[src/rtl/iter_divider_pkg.sv]
// Shared definitions for the iterative divider: default width, FSM state
// encoding and the quotient reported on a zero divisor.
package iter_divider_pkg;

    localparam int unsigned DIV_WIDTH = 32;
    localparam int unsigned STATE_W   = 3;

    typedef enum logic [STATE_W-1:0] {
        IDLE = 3'd0,
        PREP = 3'd1,
        ITER = 3'd2,
        FIX  = 3'd3,
        DONE = 3'd4
    } div_state_e;

    localparam logic [DIV_WIDTH-1:0] DIV_ZERO_QUOTIENT = '1;

endpackage

[src/rtl/iter_divider_if.sv]
// Request/result bundle between the EX stage (master) and the divider (slave).
//   start/is_signed/dividend/divisor/cancel : request side, driven by master
//   busy/done/div_by_zero/lo/hi             : result side, driven by divider
interface iter_divider_if #(
    parameter int unsigned WIDTH = iter_divider_pkg::DIV_WIDTH
) ();

    logic             start;
    logic             is_signed;
    logic [WIDTH-1:0] dividend;
    logic [WIDTH-1:0] divisor;
    logic             cancel;
    logic             busy;
    logic             done;
    logic             div_by_zero;
    logic [WIDTH-1:0] lo;
    logic [WIDTH-1:0] hi;

    modport master (
        output start, is_signed, dividend, divisor, cancel,
        input  busy, done, div_by_zero, lo, hi
    );

    modport slave (
        input  start, is_signed, dividend, divisor, cancel,
        output busy, done, div_by_zero, lo, hi
    );

endinterface

[src/rtl/div_sub_step.sv]
// One restoring-division step: trial subtract of the divisor from the shifted
// partial remainder (WIDTH+1 bits, ~divisor with carry-in 1) built from 4-bit
// carry-lookahead groups, followed by the restore mux.
//   rem_sh     : {partial remainder, next dividend bit}
//   divisor    : divisor magnitude
//   rem_next_c : new partial remainder
//   q_bit_c    : quotient bit (carry out of the subtract, i.e. no borrow)
module div_sub_step #(
    parameter int unsigned WIDTH = 32
) (
    input  logic [WIDTH:0]   rem_sh,
    input  logic [WIDTH-1:0] divisor,
    output logic [WIDTH-1:0] rem_next_c,
    output logic             q_bit_c
);

    localparam int unsigned PAD_W = ((WIDTH + 1 + 3) / 4) * 4;
    localparam int unsigned NGRP  = PAD_W / 4;

    logic [PAD_W-1:0]       a_pad_c;
    logic [PAD_W-1:0]       b_pad_c;
    logic [PAD_W-1:0]       sum_c;
    logic                   carry_c;
    logic [3:0]             grp_g_c;
    logic [3:0]             grp_p_c;
    logic [4:0]             grp_c_c;
    logic [PAD_W-WIDTH-1:0] unused_sum_c;

    // Padding: minuend zero-extended, inverted subtrahend one-filled, so the
    // pad bits only propagate and the top carry equals the WIDTH+1-bit carry.
    assign a_pad_c = PAD_W'(rem_sh);
    assign b_pad_c = ~(PAD_W'(divisor));

    // Carry-lookahead inside each 4-bit group, groups chained by their carry.
    always_comb begin
        sum_c   = '0;
        carry_c = 1'b1;
        grp_g_c = '0;
        grp_p_c = '0;
        grp_c_c = '0;
        for (int unsigned g = 0; g < NGRP; g++) begin
            grp_g_c    = a_pad_c[4*g +: 4] & b_pad_c[4*g +: 4];
            grp_p_c    = a_pad_c[4*g +: 4] ^ b_pad_c[4*g +: 4];
            grp_c_c[0] = carry_c;
            grp_c_c[1] = grp_g_c[0] | (grp_p_c[0] & grp_c_c[0]);
            grp_c_c[2] = grp_g_c[1] | (grp_p_c[1] & grp_g_c[0])
                       | (grp_p_c[1] & grp_p_c[0] & grp_c_c[0]);
            grp_c_c[3] = grp_g_c[2] | (grp_p_c[2] & grp_g_c[1])
                       | (grp_p_c[2] & grp_p_c[1] & grp_g_c[0])
                       | (grp_p_c[2] & grp_p_c[1] & grp_p_c[0] & grp_c_c[0]);
            grp_c_c[4] = grp_g_c[3] | (grp_p_c[3] & grp_g_c[2])
                       | (grp_p_c[3] & grp_p_c[2] & grp_g_c[1])
                       | (grp_p_c[3] & grp_p_c[2] & grp_p_c[1] & grp_g_c[0])
                       | (grp_p_c[3] & grp_p_c[2] & grp_p_c[1] & grp_p_c[0] & grp_c_c[0]);
            sum_c[4*g +: 4] = grp_p_c ^ grp_c_c[3:0];
            carry_c         = grp_c_c[4];
        end
    end

    // When the subtract succeeds the difference is below the divisor and fits
    // WIDTH bits; when it fails the shifted remainder itself fits WIDTH bits.
    assign unused_sum_c = sum_c[PAD_W-1:WIDTH];
    assign q_bit_c      = carry_c;
    assign rem_next_c   = carry_c ? sum_c[WIDTH-1:0] : rem_sh[WIDTH-1:0];

endmodule

[src/rtl/iter_divider.sv]
// Multi-cycle radix-2 restoring divider (DIV/DIVU) producing the HI/LO pair.
//   clk, rst_n : clock, asynchronous active-low reset
//   bus        : slave side of iter_divider_if
//                (start/is_signed/dividend/divisor/cancel in,
//                 busy/done/div_by_zero/lo/hi out, all outputs registered)
module iter_divider
    import iter_divider_pkg::*;
#(
    parameter int unsigned WIDTH = DIV_WIDTH
) (
    input  logic          clk,
    input  logic          rst_n,
    iter_divider_if.slave bus
);

    localparam int unsigned CNT_W = (WIDTH > 1) ? $clog2(WIDTH) : 1;

    div_state_e       state;
    logic [WIDTH-1:0] a_raw;
    logic [WIDTH-1:0] b_raw;
    logic             signed_op;
    logic [WIDTH-1:0] rem;
    logic [WIDTH-1:0] quo;
    logic [WIDTH-1:0] dvs;
    logic [CNT_W-1:0] count;
    logic             q_neg;
    logic             r_neg;
    logic             zero_div;
    logic             busy_q;
    logic             done_q;
    logic             dbz_q;
    logic [WIDTH-1:0] lo_q;
    logic [WIDTH-1:0] hi_q;

    logic [WIDTH-1:0] a_mag_c;
    logic [WIDTH-1:0] b_mag_c;
    logic [WIDTH-1:0] lo_fix_c;
    logic [WIDTH-1:0] hi_fix_c;
    logic [WIDTH-1:0] rem_next_c;
    logic             q_bit_c;

    // Operand magnitudes; the most negative value negates to itself, which
    // read as unsigned is exactly its magnitude.
    assign a_mag_c = (signed_op && a_raw[WIDTH-1]) ? (~a_raw + WIDTH'(1)) : a_raw;
    assign b_mag_c = (signed_op && b_raw[WIDTH-1]) ? (~b_raw + WIDTH'(1)) : b_raw;

    // Final sign correction of quotient and remainder.
    assign lo_fix_c = q_neg ? (~quo + WIDTH'(1)) : quo;
    assign hi_fix_c = r_neg ? (~rem + WIDTH'(1)) : rem;

    div_sub_step #(.WIDTH(WIDTH)) u_sub_step (
        .rem_sh     ({rem, quo[WIDTH-1]}),
        .divisor    (dvs),
        .rem_next_c (rem_next_c),
        .q_bit_c    (q_bit_c)
    );

    // Control FSM with datapath registers and registered outputs.
    always_ff @(posedge clk or negedge rst_n) begin
        if (!rst_n) begin
            state     <= IDLE;
            a_raw     <= '0;
            b_raw     <= '0;
            signed_op <= 1'b0;
            rem       <= '0;
            quo       <= '0;
            dvs       <= '0;
            count     <= '0;
            q_neg     <= 1'b0;
            r_neg     <= 1'b0;
            zero_div  <= 1'b0;
            busy_q    <= 1'b0;
            done_q    <= 1'b0;
            dbz_q     <= 1'b0;
            lo_q      <= '0;
            hi_q      <= '0;
        end else begin
            done_q <= 1'b0;
            case (state)
                IDLE: begin
                    // start beats a simultaneous cancel; cancel alone is a no-op here
                    if (bus.start) begin
                        a_raw     <= bus.dividend;
                        b_raw     <= bus.divisor;
                        signed_op <= bus.is_signed;
                        busy_q    <= 1'b1;
                        state     <= PREP;
                    end
                end
                PREP: begin
                    if (bus.cancel) begin
                        busy_q <= 1'b0;
                        state  <= IDLE;
                    end else begin
                        q_neg    <= signed_op & (a_raw[WIDTH-1] ^ b_raw[WIDTH-1]);
                        r_neg    <= signed_op & a_raw[WIDTH-1];
                        quo      <= a_mag_c;
                        dvs      <= b_mag_c;
                        rem      <= '0;
                        count    <= '0;
                        zero_div <= (b_raw == '0);
                        // Zero divisor skips the iterations; FIX loads its result.
                        state    <= (b_raw == '0) ? FIX : ITER;
                    end
                end
                ITER: begin
                    if (bus.cancel) begin
                        busy_q <= 1'b0;
                        state  <= IDLE;
                    end else begin
                        rem   <= rem_next_c;
                        quo   <= {quo[WIDTH-2:0], q_bit_c};
                        count <= count + CNT_W'(1);
                        if (count == CNT_W'(WIDTH - 1)) begin
                            state <= FIX;
                        end
                    end
                end
                FIX: begin
                    if (bus.cancel) begin
                        busy_q <= 1'b0;
                        state  <= IDLE;
                    end else begin
                        if (zero_div) begin
                            lo_q  <= WIDTH'(DIV_ZERO_QUOTIENT);
                            hi_q  <= a_raw;
                            dbz_q <= 1'b1;
                        end else begin
                            lo_q  <= lo_fix_c;
                            hi_q  <= hi_fix_c;
                            dbz_q <= 1'b0;
                        end
                        busy_q <= 1'b0;
                        done_q <= 1'b1;
                        state  <= DONE;
                    end
                end
                DONE: begin
                    state <= IDLE;
                end
                default: begin
                    busy_q <= 1'b0;
                    state  <= IDLE;
                end
            endcase
        end
    end

    assign bus.busy        = busy_q;
    assign bus.done        = done_q;
    assign bus.div_by_zero = dbz_q;
    assign bus.lo          = lo_q;
    assign bus.hi          = hi_q;

endmodule
[src/flat_wrapper.sv]
// flat-port wrapper written by rule: the top's interface ports become plain ports
module iter_divider_flat import iter_divider_pkg::*;
#(
    parameter int unsigned WIDTH = DIV_WIDTH
)
  (clk, rst_n, bus_start, bus_is_signed, bus_dividend, bus_divisor, bus_cancel, bus_busy, bus_done, bus_div_by_zero, bus_lo, bus_hi);
  iter_divider_if #(.WIDTH(WIDTH)) bus_i ();
  input  logic clk;
  input  logic rst_n;
  input wire logic [$bits(bus_i.start)-1:0] bus_start;
  input wire logic [$bits(bus_i.is_signed)-1:0] bus_is_signed;
  input wire logic [$bits(bus_i.dividend)-1:0] bus_dividend;
  input wire logic [$bits(bus_i.divisor)-1:0] bus_divisor;
  input wire logic [$bits(bus_i.cancel)-1:0] bus_cancel;
  output wire logic [$bits(bus_i.busy)-1:0] bus_busy;
  output wire logic [$bits(bus_i.done)-1:0] bus_done;
  output wire logic [$bits(bus_i.div_by_zero)-1:0] bus_div_by_zero;
  output wire logic [$bits(bus_i.lo)-1:0] bus_lo;
  output wire logic [$bits(bus_i.hi)-1:0] bus_hi;
  assign bus_i.start = bus_start;
  assign bus_i.is_signed = bus_is_signed;
  assign bus_i.dividend = bus_dividend;
  assign bus_i.divisor = bus_divisor;
  assign bus_i.cancel = bus_cancel;
  assign bus_busy = bus_i.busy;
  assign bus_done = bus_i.done;
  assign bus_div_by_zero = bus_i.div_by_zero;
  assign bus_lo = bus_i.lo;
  assign bus_hi = bus_i.hi;
  iter_divider #(.WIDTH(WIDTH)) u_core (.clk(clk), .rst_n(rst_n), .bus(bus_i));
endmodule
[config.mk]
export PLATFORM = ihp-sg13g2
export DESIGN_NAME = iter_divider_flat
export DESIGN_NICKNAME = d
export VERILOG_FILES = /design/src/rtl/iter_divider_pkg.sv /design/src/rtl/iter_divider_if.sv /design/src/rtl/div_sub_step.sv /design/src/rtl/iter_divider.sv /design/src/flat_wrapper.sv
export SDC_FILE = /design/constraint.sdc
export NUM_CORES = 1
export LEC_CHECK = 0
export BUFFER_PORTS_ARGS = -buffer_cell sg13g2_buf_2
export CAP_MARGIN = 20
export CORE_MARGIN = 25
export CORE_UTILIZATION = 40
export CTS_BUF_LIST = sg13g2_buf_16
export CTS_CLUSTER_DIAMETER = 120
export DETAILED_ROUTE_END_ITERATION = 8
export HOLD_SLACK_MARGIN = 0.1
export PLACE_DENSITY = 0.63
export SETUP_SLACK_MARGIN = 0.4
export SLEW_MARGIN = 40
export SYNTH_ARGS = -nofsm -noshare
export SYNTH_HDL_FRONTEND = slang
export SYNTH_SLANG_ARGS = --single-unit
[constraint.sdc]
create_clock -name clk -period 2.8 [get_ports clk]
set_input_delay 0.56 -clock clk [delete_from_list [all_inputs] [get_ports clk]]
set_output_delay 0.56 -clock clk [all_outputs]
set_load 0.005 [all_outputs]
==> impl_metrics.py, run 1 <==
metrics = {
    "outcome": {
        "run_status": "complete, no violations",
    },
    "sta": {
        "slew_headroom_pct": 74.3,
        "tightest_slew_ns": 0.645,
        "rsz0062_at_grt": "true",
        "max_clock_freq_ghz": 0.416,
        "setup_violations": 0,
        "drv_slew": 0,
        "final.setup_skew_ns": 0.00725,
        "tns_ns": 0,
        "finalHoldViolations": 0,
        "period_share_pct": 85.8,
        "period_minus_slack_ns": 2.40,
        "drv_fanout": 0,
    },
    "flow_run": {
        "cap_violations": 0,
    },
    "die": {
        "die_h_um": 310,
        "initial_utilization_pct": 40.6,
        "die-area_um2": 96400,
        "rows": 68,
        "core_um2": 66700,
        "ios": 136,
        "tap_cells": 0,
        "die_w_um": 310,
    },
    "routing": {
        "final_antenna_net_count": 0,
        "first_pass_iters": 5,
        "vias_per_cell": 6.25,
        "drt-initial-drc-count": 560,
        "vias": 12300,
        "wl_per_cell_um": 28.3,
        "drc": 0,
        "finalWirelength_um": 55400,
    },
    "cells_and_area": {
        "layout_commonest_cell": "dfrbpq_1",
        "area_growth_syn_to_layout_pct": 11.1,
        "layout_common_cells": "220 x dfrbpq_1, 219 x o21ai_1, 200 x buf_1",
        "final_nets": 2028,
        "layout-drive-gt1-share_pct": 14.8,
        "num_antenna_cells": 0,
    },
    "logic_synthesis": {
        "syn-cell-area_um2": 27100,
        "yosys.area.top_type": "dfrbpq_1",
        "ys_seq_elements": 239,
        "synthCells": 1787,
        "syn_nets": 1856,
        "ys_warn_count": 1,
        "yosysTopAreaCellShare_pct": 43.2,
        "yosys-top-cells-area": "dfrbpq_1 43%, o21ai_1 7.3%, xnor2_1 6.1%",
        "synth.yosys.seq_area_share_pct": 43.2,
        "syn_area_per_cell_um2": 15.2,
        "synth.distinct_cells": 36,
    },
    "pwr": {
        "powerDensity_nw_per_um2": 631,
        "leakage_nw": 2460,
        "finalPower_mw": 19.0,
        "vdd_drop_max_uv": 7980,
    },
    "global_route": {
        "grtUsageTotal_pct": 7.27,
        "grt_max_degree": 9,
        "grt_pass1_wl_um": 84000,
        "grt_overflow": 0,
        "grt_pass1_vias": 12400,
        "antenna_found_initial": 0,
    },
    "cts": {
        "h-tree-depth": 3,
        "cts_tree": "done",
        "clkTransAtPathRegs_ns": 0.02,
        "clkLatencyLatePin_ns": 0.26,
        "root_buffer": "buf_16",
        "postCtsHoldBufs": 0,
        "cts_buffer_depth": 3,
        "cts_buffers": 39,
        "cts.sinks": 239,
    },
    "place": {
        "portBuffers": 135,
        "gp_congestion": 0.505,
        "dp_hpwl_um": 43800,
    },
    "setup_path": {
        "start_kind": "flop",
        "cp.arrival_ns": 2.54,
        "critPathKind": "reg -> reg",
        "crit_path_end_kind": "flop",
        "cp.required_ns": 2.93,
        "worstPathMaxFanout": 6,
    },
    "min_path": {
        "hold_path_class": "reg -> reg",
    },
}
-- cell families after synthesis --
logic type	count (synthesis)	synth area share, %
buf+inv	332	9.54
compound gates	374	13.2
xor+xnor	181	9.68
mux	69	4.61
flops	239	43.2
simple gates	592	19.8
-- flip-flops by register name, indices dropped and copies added (netlist names), 3 cells and up --
name / count
u_core.rem: 32
u_core.bus.lo: 32
u_core.dvs: 32
u_core.a_raw: 32
u_core.b_raw: 32
u_core.quo: 32
u_core.bus.hi: 32
u_core.count: 5
u_core.state: 3
-- worst paths after layout --
check / startpoint / endpoint / slack, ns / cells past startpoint
worst max-delay path: u_core.dvs[10]$_DFFE_PN0P_ / u_core.rem[2]$_DFFE_PN0P_ / 0.40 / 16
worst min-delay path: u_core.bus.hi[3]$_DFFE_PN0P_ / u_core.bus.hi[3]$_DFFE_PN0P_ / 0.28 / 2
worst max register to register: u_core.dvs[10]$_DFFE_PN0P_ / u_core.rem[2]$_DFFE_PN0P_ / 0.40 / 16
worst min register to register: u_core.bus.hi[3]$_DFFE_PN0P_ / u_core.bus.hi[3]$_DFFE_PN0P_ / 0.28 / 2
max in group asynchronous: rst_n / u_core.bus.hi[30]$_DFFE_PN0P_ / 1.41 / 4
min in group asynchronous: rst_n / u_core.b_raw[23]$_DFFE_PN0P_ / 0.60 / 1
-- synth_stat cells, drive strengths merged --
library cell,count
and2,14
xnor2,114
inv,96
dfrbpq,239
mux2,69
a22oi,37
nor2b,41
nand2b,43
or2,16
nand3b,7
and4,3
and3,1
a221oi,11
nor3,60
or4,11
xor2,67
buf,236
nor2,118
nand4,13
o21ai,219
or3,5
nand2,201
nand3,30
a21oi,94
a21o,13
nor4,29
-- power by group --
part           switching (mW)  internal, mW  total, mW
clock network            1.06          2.13       3.19
logic                    4.30          3.59       7.88
registers                1.17          6.77       7.93
total                    6.52          12.5       19.0
-- per-stage QoR --
stage | cells | util [%] | cell area, µm² | setup slack (ns) | hold slack [ns]
after floorplan | 1787 | - | 27100 | 0.547 | 0.270
after global placement | 1869 | 41.4 | 27600 | 0.248 | 0.276
after detailed placement | 1869 | 41.4 | 27600 | 0.111 | 0.276
after global routing | 1960 | 45.2 | 30100 | 0.238 | 0.296
final | 1960 | 45.2 | 30100 | 0.399 | 0.282
after CTS | 1925 | 44.5 | 29700 | 0.394 | 0.283
-- final cells by class --
cell class,instances,area (µm²)
clock inverter,1,5.44
clock buffer,41,1860
inverter,96,524
sequential,239,11700
multi-input combinational,1216,12900
fill,3975,36600
timing repair buffer,367,3080
-- worst max-delay path, stage by stage (launching register included) --
cell,delay [ns]
dfrbpq_2,0.20
xor2_1,0.13
nor4_2,0.17
and4_1,0.19
and2_1,0.09
a221oi_1,0.07
a221oi_1,0.25
buf_2,0.15
a221oi_1,0.10
buf_8,0.12
nor4_2,0.14
nor4_2,0.11
buf_2,0.11
buf_2,0.11
nor4_2,0.15
xnor2_1,0.12
o21ai_1,0.06
-- what timing repair did --
action	in CTS	in global routing
gates resized for setup	18	38
pin swaps	16	44
setup buffers	14	35
endpoints found under the setup margin	37	50
-- per-layer routing --
layer	GRT usage [%]	vias up	routed length, µm
Metal4	0	2	1140
Metal2	16.8	5658	28000
Metal1	-	6390	-
Metal3	12.7	208	26300
Metal5	0	-	5
Power figures use the tool's default switching activity.
==> run 2: changes to the inputs <==
--- a/config.mk
+++ b/config.mk
@@ -5,15 +5,19 @@
 export SDC_FILE = /design/constraint.sdc
 export NUM_CORES = 1
 export LEC_CHECK = 0
+export ABC_CLOCK_PERIOD_IN_PS = 2800
 export BUFFER_PORTS_ARGS = -buffer_cell sg13g2_buf_2
 export CAP_MARGIN = 20
+export CELL_PAD_IN_SITES_DETAIL_PLACEMENT = 1
+export CELL_PAD_IN_SITES_GLOBAL_PLACEMENT = 1
 export CORE_MARGIN = 25
 export CORE_UTILIZATION = 40
 export CTS_BUF_LIST = sg13g2_buf_16
 export CTS_CLUSTER_DIAMETER = 120
 export DETAILED_ROUTE_END_ITERATION = 8
+export GPL_TIMING_DRIVEN = 0
 export HOLD_SLACK_MARGIN = 0.1
-export PLACE_DENSITY = 0.63
+export PLACE_DENSITY = 0.75
 export SETUP_SLACK_MARGIN = 0.4
 export SLEW_MARGIN = 40
 export SYNTH_ARGS = -nofsm -noshare
==> impl_metrics.py, run 2 (synthesis gave the netlist of run 1 again) <==
metrics = {
    "pwr": {
        "finalPower_mw": 21.2,
        "p_int_mw": 13.8,
        "leakage_nw": 2110,
        "switching_share_pct": 35.0,
        "powerDensity_nw_per_um2": 646,
        "comb_power_share_pct": 51.0,
        "power_frac_seq_pct": 33.9,
        "vdd_drop_max_uv": 14000,
        "p_sw_mw": 7.42,
        "clkPwrFrac_pct": 15.1,
    },
    "cts": {
        "cts_tree": "done",
        "cts_buffer_depth": 3,
        "cts_buffers": 39,
        "postCtsHoldBufs": 0,
        "clkTransAtPathRegs_ns": 0.03,
        "root_buffer": "buf_16",
        "cts.sinks": 239,
        "clkLatencyLatePin_ns": 0.26,
        "h-tree-depth": 3,
    },
    "die": {
        "initial_utilization_pct": 40.6,
        "ios": 136,
        "die-area_um2": 96400,
        "rows": 68,
        "tap_cells": 0,
        "die_h_um": 310,
        "core_um2": 66700,
        "die_w_um": 310,
    },
    "routing": {
        "drc": 0,
        "finalWirelength_um": 72800,
        "first_pass_iters": 4,
        "wl_metal2_um": 38700,
        "vias_per_cell": 6.38,
        "wl_per_cell_um": 33.2,
        "metal3WireLength_um": 30600,
        "drt-initial-drc-count": 883,
        "wl_metal4_um": 3530,
        "final_antenna_net_count": 0,
        "vias": 14000,
    },
    "cells_and_area": {
        "post-route-util_pct": 49.2,
        "fillers": 4602,
        "multi_input_area_um2": 13000,
        "area_growth_syn_to_layout_pct": 21.0,
        "layout_commonest_cell": "buf_1",
        "register_area_um2": 11700,
        "num_antenna_cells": 0,
        "layout-drive-gt1-share_pct": 16.0,
        "layout_common_cells": "375 x buf_1, 234 x dfrbpq_1, 219 x o21ai_1",
        "final_nets": 2264,
    },
    "sta": {
        "rsz0062_at_grt": "true",
        "setup_violations": 1,
        "tightest_slew_ns": 0.339,
        "max_clock_freq_ghz": 0.344,
        "period_minus_slack_ns": 2.90,
        "drv_fanout": 0,
        "tns_ns": -0.104,
        "setup_slack_ns": -0.104,
        "period_share_pct": 104,
        "slew_headroom_pct": 86.5,
        "drv_slew": 0,
        "final.setup_skew_ns": 0.0107,
        "finalHoldViolations": 0,
    },
    "outcome": {
        "run_status": "complete, but fails checks",
        "violations": "setup timing",
    },
    "setup_path": {
        "max_stage_delay_ns": 0.18,
        "critPathKind": "reg -> reg",
        "worstPathMaxFanout": 3,
        "cp.arrival_ns": 3.03,
        "start_kind": "flop",
        "crit_top_cell": "buf_1",
        "crit_slowest_cell": "dfrbpq_1",
        "crit_path_end_kind": "flop",
        "cp.required_ns": 2.93,
        "r2r_setup_slack_ns": -0.10,
    },
    "global_route": {
        "antenna_found_initial": 0,
        "grtUsageTotal_pct": 9.47,
        "grt_pass1_vias": 14000,
        "grt_max_degree": 11,
        "grt_pass1_wl_um": 106000,
        "grt_overflow": 0,
    },
    "flow_run": {
        "cap_violations": 0,
    },
    "min_path": {
        "hold_path_class": "reg -> reg",
    },
    "place": {
        "dp_hpwl_um": 56300,
        "portBuffers": 134,
        "gp_congestion": 0.503,
    },
}
## run 2: power groups by stage
| stage | clock network [mW] | logic, mW | registers, mW |
|---|---|---|---|
| 4_1_cts | 3.23 | 9.87 | 7.19 |
| 6_report | 3.21 | 10.8 | 7.18 |
| 2_1_floorplan | 0 | 6.69 | 7.07 |
| 3_3_place_gp | 0 | 8.63 | 7.22 |
| 3_5_place_dp | 0 | 9.20 | 7.21 |
| 5_1_grt | 3.35 | 11.8 | 7.30 |
## run 2: final timing paths
path,from,cells past startpoint,endpoint
setup / recovery,u_core.rem[9]$_DFFE_PN0P_,31,u_core.rem[16]$_DFFE_PN0P_
hold reg to reg,u_core.bus.hi[9]$_DFFE_PN0P_,2,u_core.bus.hi[9]$_DFFE_PN0P_
setup reg to reg,u_core.rem[9]$_DFFE_PN0P_,31,u_core.rem[16]$_DFFE_PN0P_
max in group asynchronous,rst_n,6,u_core.rem[13]$_DFFE_PN0P_
hold / removal,u_core.bus.hi[9]$_DFFE_PN0P_,2,u_core.bus.hi[9]$_DFFE_PN0P_
min in group asynchronous,rst_n,3,u_core.rem[29]$_DFFE_PN0P_
## run 2: through the flow
step	instances	instance area [µm²]	hold WS (ns)	worst slack (ns)
after floorplan	1787	27100	0.270	0.547
after global placement	1921	28300	0.274	-1.02
after detailed placement	2047	29300	0.277	-0.603
after CTS	2150	32000	0.285	0.197
after global routing	2196	32800	0.299	-0.265
final	2196	32800	0.287	-0.104
## run 2: cell type report
| type | instances | share of cell area [%] |
|---|---|---|
| flip-flops and latches | 239 | 35.7 |
| plain buffers | 236 | 6.77 |
| clock buffers | 41 | 5.67 |
| multi-input cells | 1216 | 39.6 |
| clock inverters | 1 | 0.0166 |
| repair buffers | 367 | 10.6 |
| inverters | 96 | 1.59 |
## run 2: layer usage
metal | global-route usage (%) | vias to the layer above | share of wire, %
Metal5 | 0 | - | 0.0082
Metal4 | 0.310 | 5 | 4.8
Metal3 | 14.4 | 398 | 42
Metal2 | 24.1 | 6698 | 53
Metal1 | - | 6901 | -
## run 2: timing repair
item | 4_1_cts | 5_1_grt
endpoints found under the setup margin | 47 | 69
gates cloned | 0 | 0
setup buffers | 61 | 45
pin swaps | 48 | 57
endpoints found under the hold margin | 0 | 0
resized for setup | 57 | 69
## run 2: worst max-delay path: cells and delay by family (launching register included)
kind	cells	cell delay (ns)
AOI/OAI and AO/OA	3	0.33
xor gates and xnor gates	3	0.30
buffers and inverters	21	1.56
DFF	1	0.18
and+or+nand+nor	4	0.40
==> run 3: changes to the inputs <==
--- a/config.mk
+++ b/config.mk
@@ -10,7 +10,6 @@
 export CAP_MARGIN = 20
 export CELL_PAD_IN_SITES_DETAIL_PLACEMENT = 1
 export CELL_PAD_IN_SITES_GLOBAL_PLACEMENT = 1
-export CORE_MARGIN = 25
 export CORE_UTILIZATION = 40
 export CTS_BUF_LIST = sg13g2_buf_16
 export CTS_CLUSTER_DIAMETER = 120
==> impl_metrics.py, run 3 (synthesis gave the netlist of run 1 again) <==
metrics = {
    "outcome": {
        "violations": "setup timing",
        "run_status": "complete, but fails checks",
    },
    "die": {
        "ios": 136,
        "tap_cells": 0,
        "rows": 68,
        "die_w_um": 295,
        "die-area_um2": 87300,
        "core_um2": 66900,
        "die_h_um": 295,
        "initial_utilization_pct": 40.6,
    },
    "sta": {
        "max_clock_freq_ghz": 0.327,
        "drv_fanout": 0,
        "slew_headroom_pct": 85.3,
        "final.setup_skew_ns": 0.0116,
        "drv_slew": 0,
        "period_share_pct": 109,
        "tns_ns": -0.310,
        "setup_slack_ns": -0.257,
        "rsz0062_at_grt": "true",
        "period_minus_slack_ns": 3.06,
        "setup_violations": 3,
        "finalHoldViolations": 0,
        "tightest_slew_ns": 0.368,
    },
    "global_route": {
        "grt_max_degree": 9,
        "grt_pass1_vias": 13900,
        "grt_pass1_wl_um": 104000,
        "grtUsageTotal_pct": 10.2,
        "grt_overflow": 0,
        "antenna_found_initial": 0,
    },
    "min_path": {
        "hold_path_class": "reg -> reg",
    },
    "setup_path": {
        "cp.required_ns": 2.93,
        "crit_path_end_kind": "flop",
        "worstPathMaxFanout": 8,
        "max_stage_delay_ns": 0.18,
        "crit_top_cell": "buf_2",
        "cp.arrival_ns": 3.18,
        "path_delay_family": "buffers and inverters",
        "start_kind": "flop",
        "critPathBufInv": 24,
        "critPathKind": "reg -> reg",
        "crit_slowest_cell": "dfrbpq_1",
    },
    "cells_and_area": {
        "fillers": 4625,
        "layout-drive-gt1-share_pct": 16.2,
        "final_nets": 2293,
        "layout_commonest_cell": "buf_1",
        "area_growth_syn_to_layout_pct": 22.0,
        "layout_common_cells": "395 x buf_1, 237 x dfrbpq_1, 219 x o21ai_1",
        "num_antenna_cells": 0,
    },
    "pwr": {
        "vdd_drop_max_uv": 12900,
        "powerDensity_nw_per_um2": 661,
        "leakage_nw": 2100,
        "finalPower_mw": 21.9,
    },
    "cts": {
        "h-tree-depth": 3,
        "clkLatencyLatePin_ns": 0.27,
        "root_buffer": "buf_16",
        "postCtsHoldBufs": 0,
        "cts_buffers": 39,
        "clkTransAtPathRegs_ns": 0.03,
        "cts.sinks": 239,
        "cts_buffer_depth": 3,
        "cts_tree": "done",
    },
    "routing": {
        "vias": 14100,
        "finalWirelength_um": 73200,
        "wl_per_cell_um": 32.9,
        "drc": 0,
        "final_antenna_net_count": 0,
        "vias_per_cell": 6.35,
        "drt-initial-drc-count": 860,
        "first_pass_iters": 5,
    },
    "place": {
        "portBuffers": 134,
        "gp_congestion": 0.500,
        "dp_hpwl_um": 54900,
    },
    "flow_run": {
        "cap_violations": 0,
    },
}
run 3: changes by cell type in the layout (fill, tap and decap cells not counted), sizes merged:
cell / before / now
buf: 644 / 673
run 3: routing by layer:
layer	up-vias	track usage (%)	share of wire (%)	routed length [µm]
Metal5	-	0	0.0027	2
Metal4	2	0.583	5.4	3970
Metal3	415	15.3	41	29900
Metal2	6777	26.2	54	39300
Metal1	6940	-	-	-
run 3: final timing paths:
kind,startpoint,endpoint,slack (ns),cells past startpoint
max in group asynchronous,rst_n,u_core.dvs[10]$_DFFE_PN0P_,0.93,7
min,u_core.bus.hi[4]$_DFFE_PN0P_,u_core.bus.hi[4]$_DFFE_PN0P_,0.28,2
min in group asynchronous,rst_n,u_core.bus.hi[15]$_DFFE_PN0P_,0.93,3
min reg2reg,u_core.bus.hi[4]$_DFFE_PN0P_,u_core.bus.hi[4]$_DFFE_PN0P_,0.28,2
max,u_core.rem[13]$_DFFE_PN0P_,u_core.rem[16]$_DFFE_PN0P_,-0.26,32
max reg2reg,u_core.rem[13]$_DFFE_PN0P_,u_core.rem[16]$_DFFE_PN0P_,-0.26,32
run 3: final cells by class:
cell class | instances | area, µm² | area share (%)
clock buffers | 41 | 1860 | 5.62
clock inverters | 1 | 5.44 | 0.0164
repair buffers | 396 | 3780 | 11.4
inverters | 96 | 524 | 1.58
plain buffers | 236 | 2210 | 6.68
flip-flops and latches | 239 | 11700 | 35.4
multi-input cells | 1216 | 13000 | 39.3
run 3: worst register-to-register path, delay by kind of cell (launching register included):
kind,cells,stage delay [ns]
AO/OA/AOI/OAI,2,0.31
XOR/XNOR,2,0.19
buffers and inverters,24,1.84
flip-flops,1,0.18
AND/OR/NAND/NOR,4,0.38
run 3: through the flow:
stage	cells	setup slack, ns	utilization [%]	area, µm²	hold slack (ns)
finish	2225	-0.257	49.5	33100	0.285
global route	2225	-0.415	49.5	33100	0.294
CTS	2158	0.236	48.1	32200	0.287
detailed placement	2046	-0.473	43.7	29300	0.280
global placement	1921	-0.958	42.4	28300	0.276
floorplan	1787	0.547	-	27100	0.270
run 3: repair_timing:
action	in CTS	in global routing
resized for setup	68	67
setup buffers	70	67
endpoints found under the setup margin	51	69
pin swaps	52	77
run 3: power breakdown:
part / switching [mW] / internal [mW]
clock: 1.08 / 2.13
combinational: 6.06 / 5.40
sequential: 0.466 / 6.73
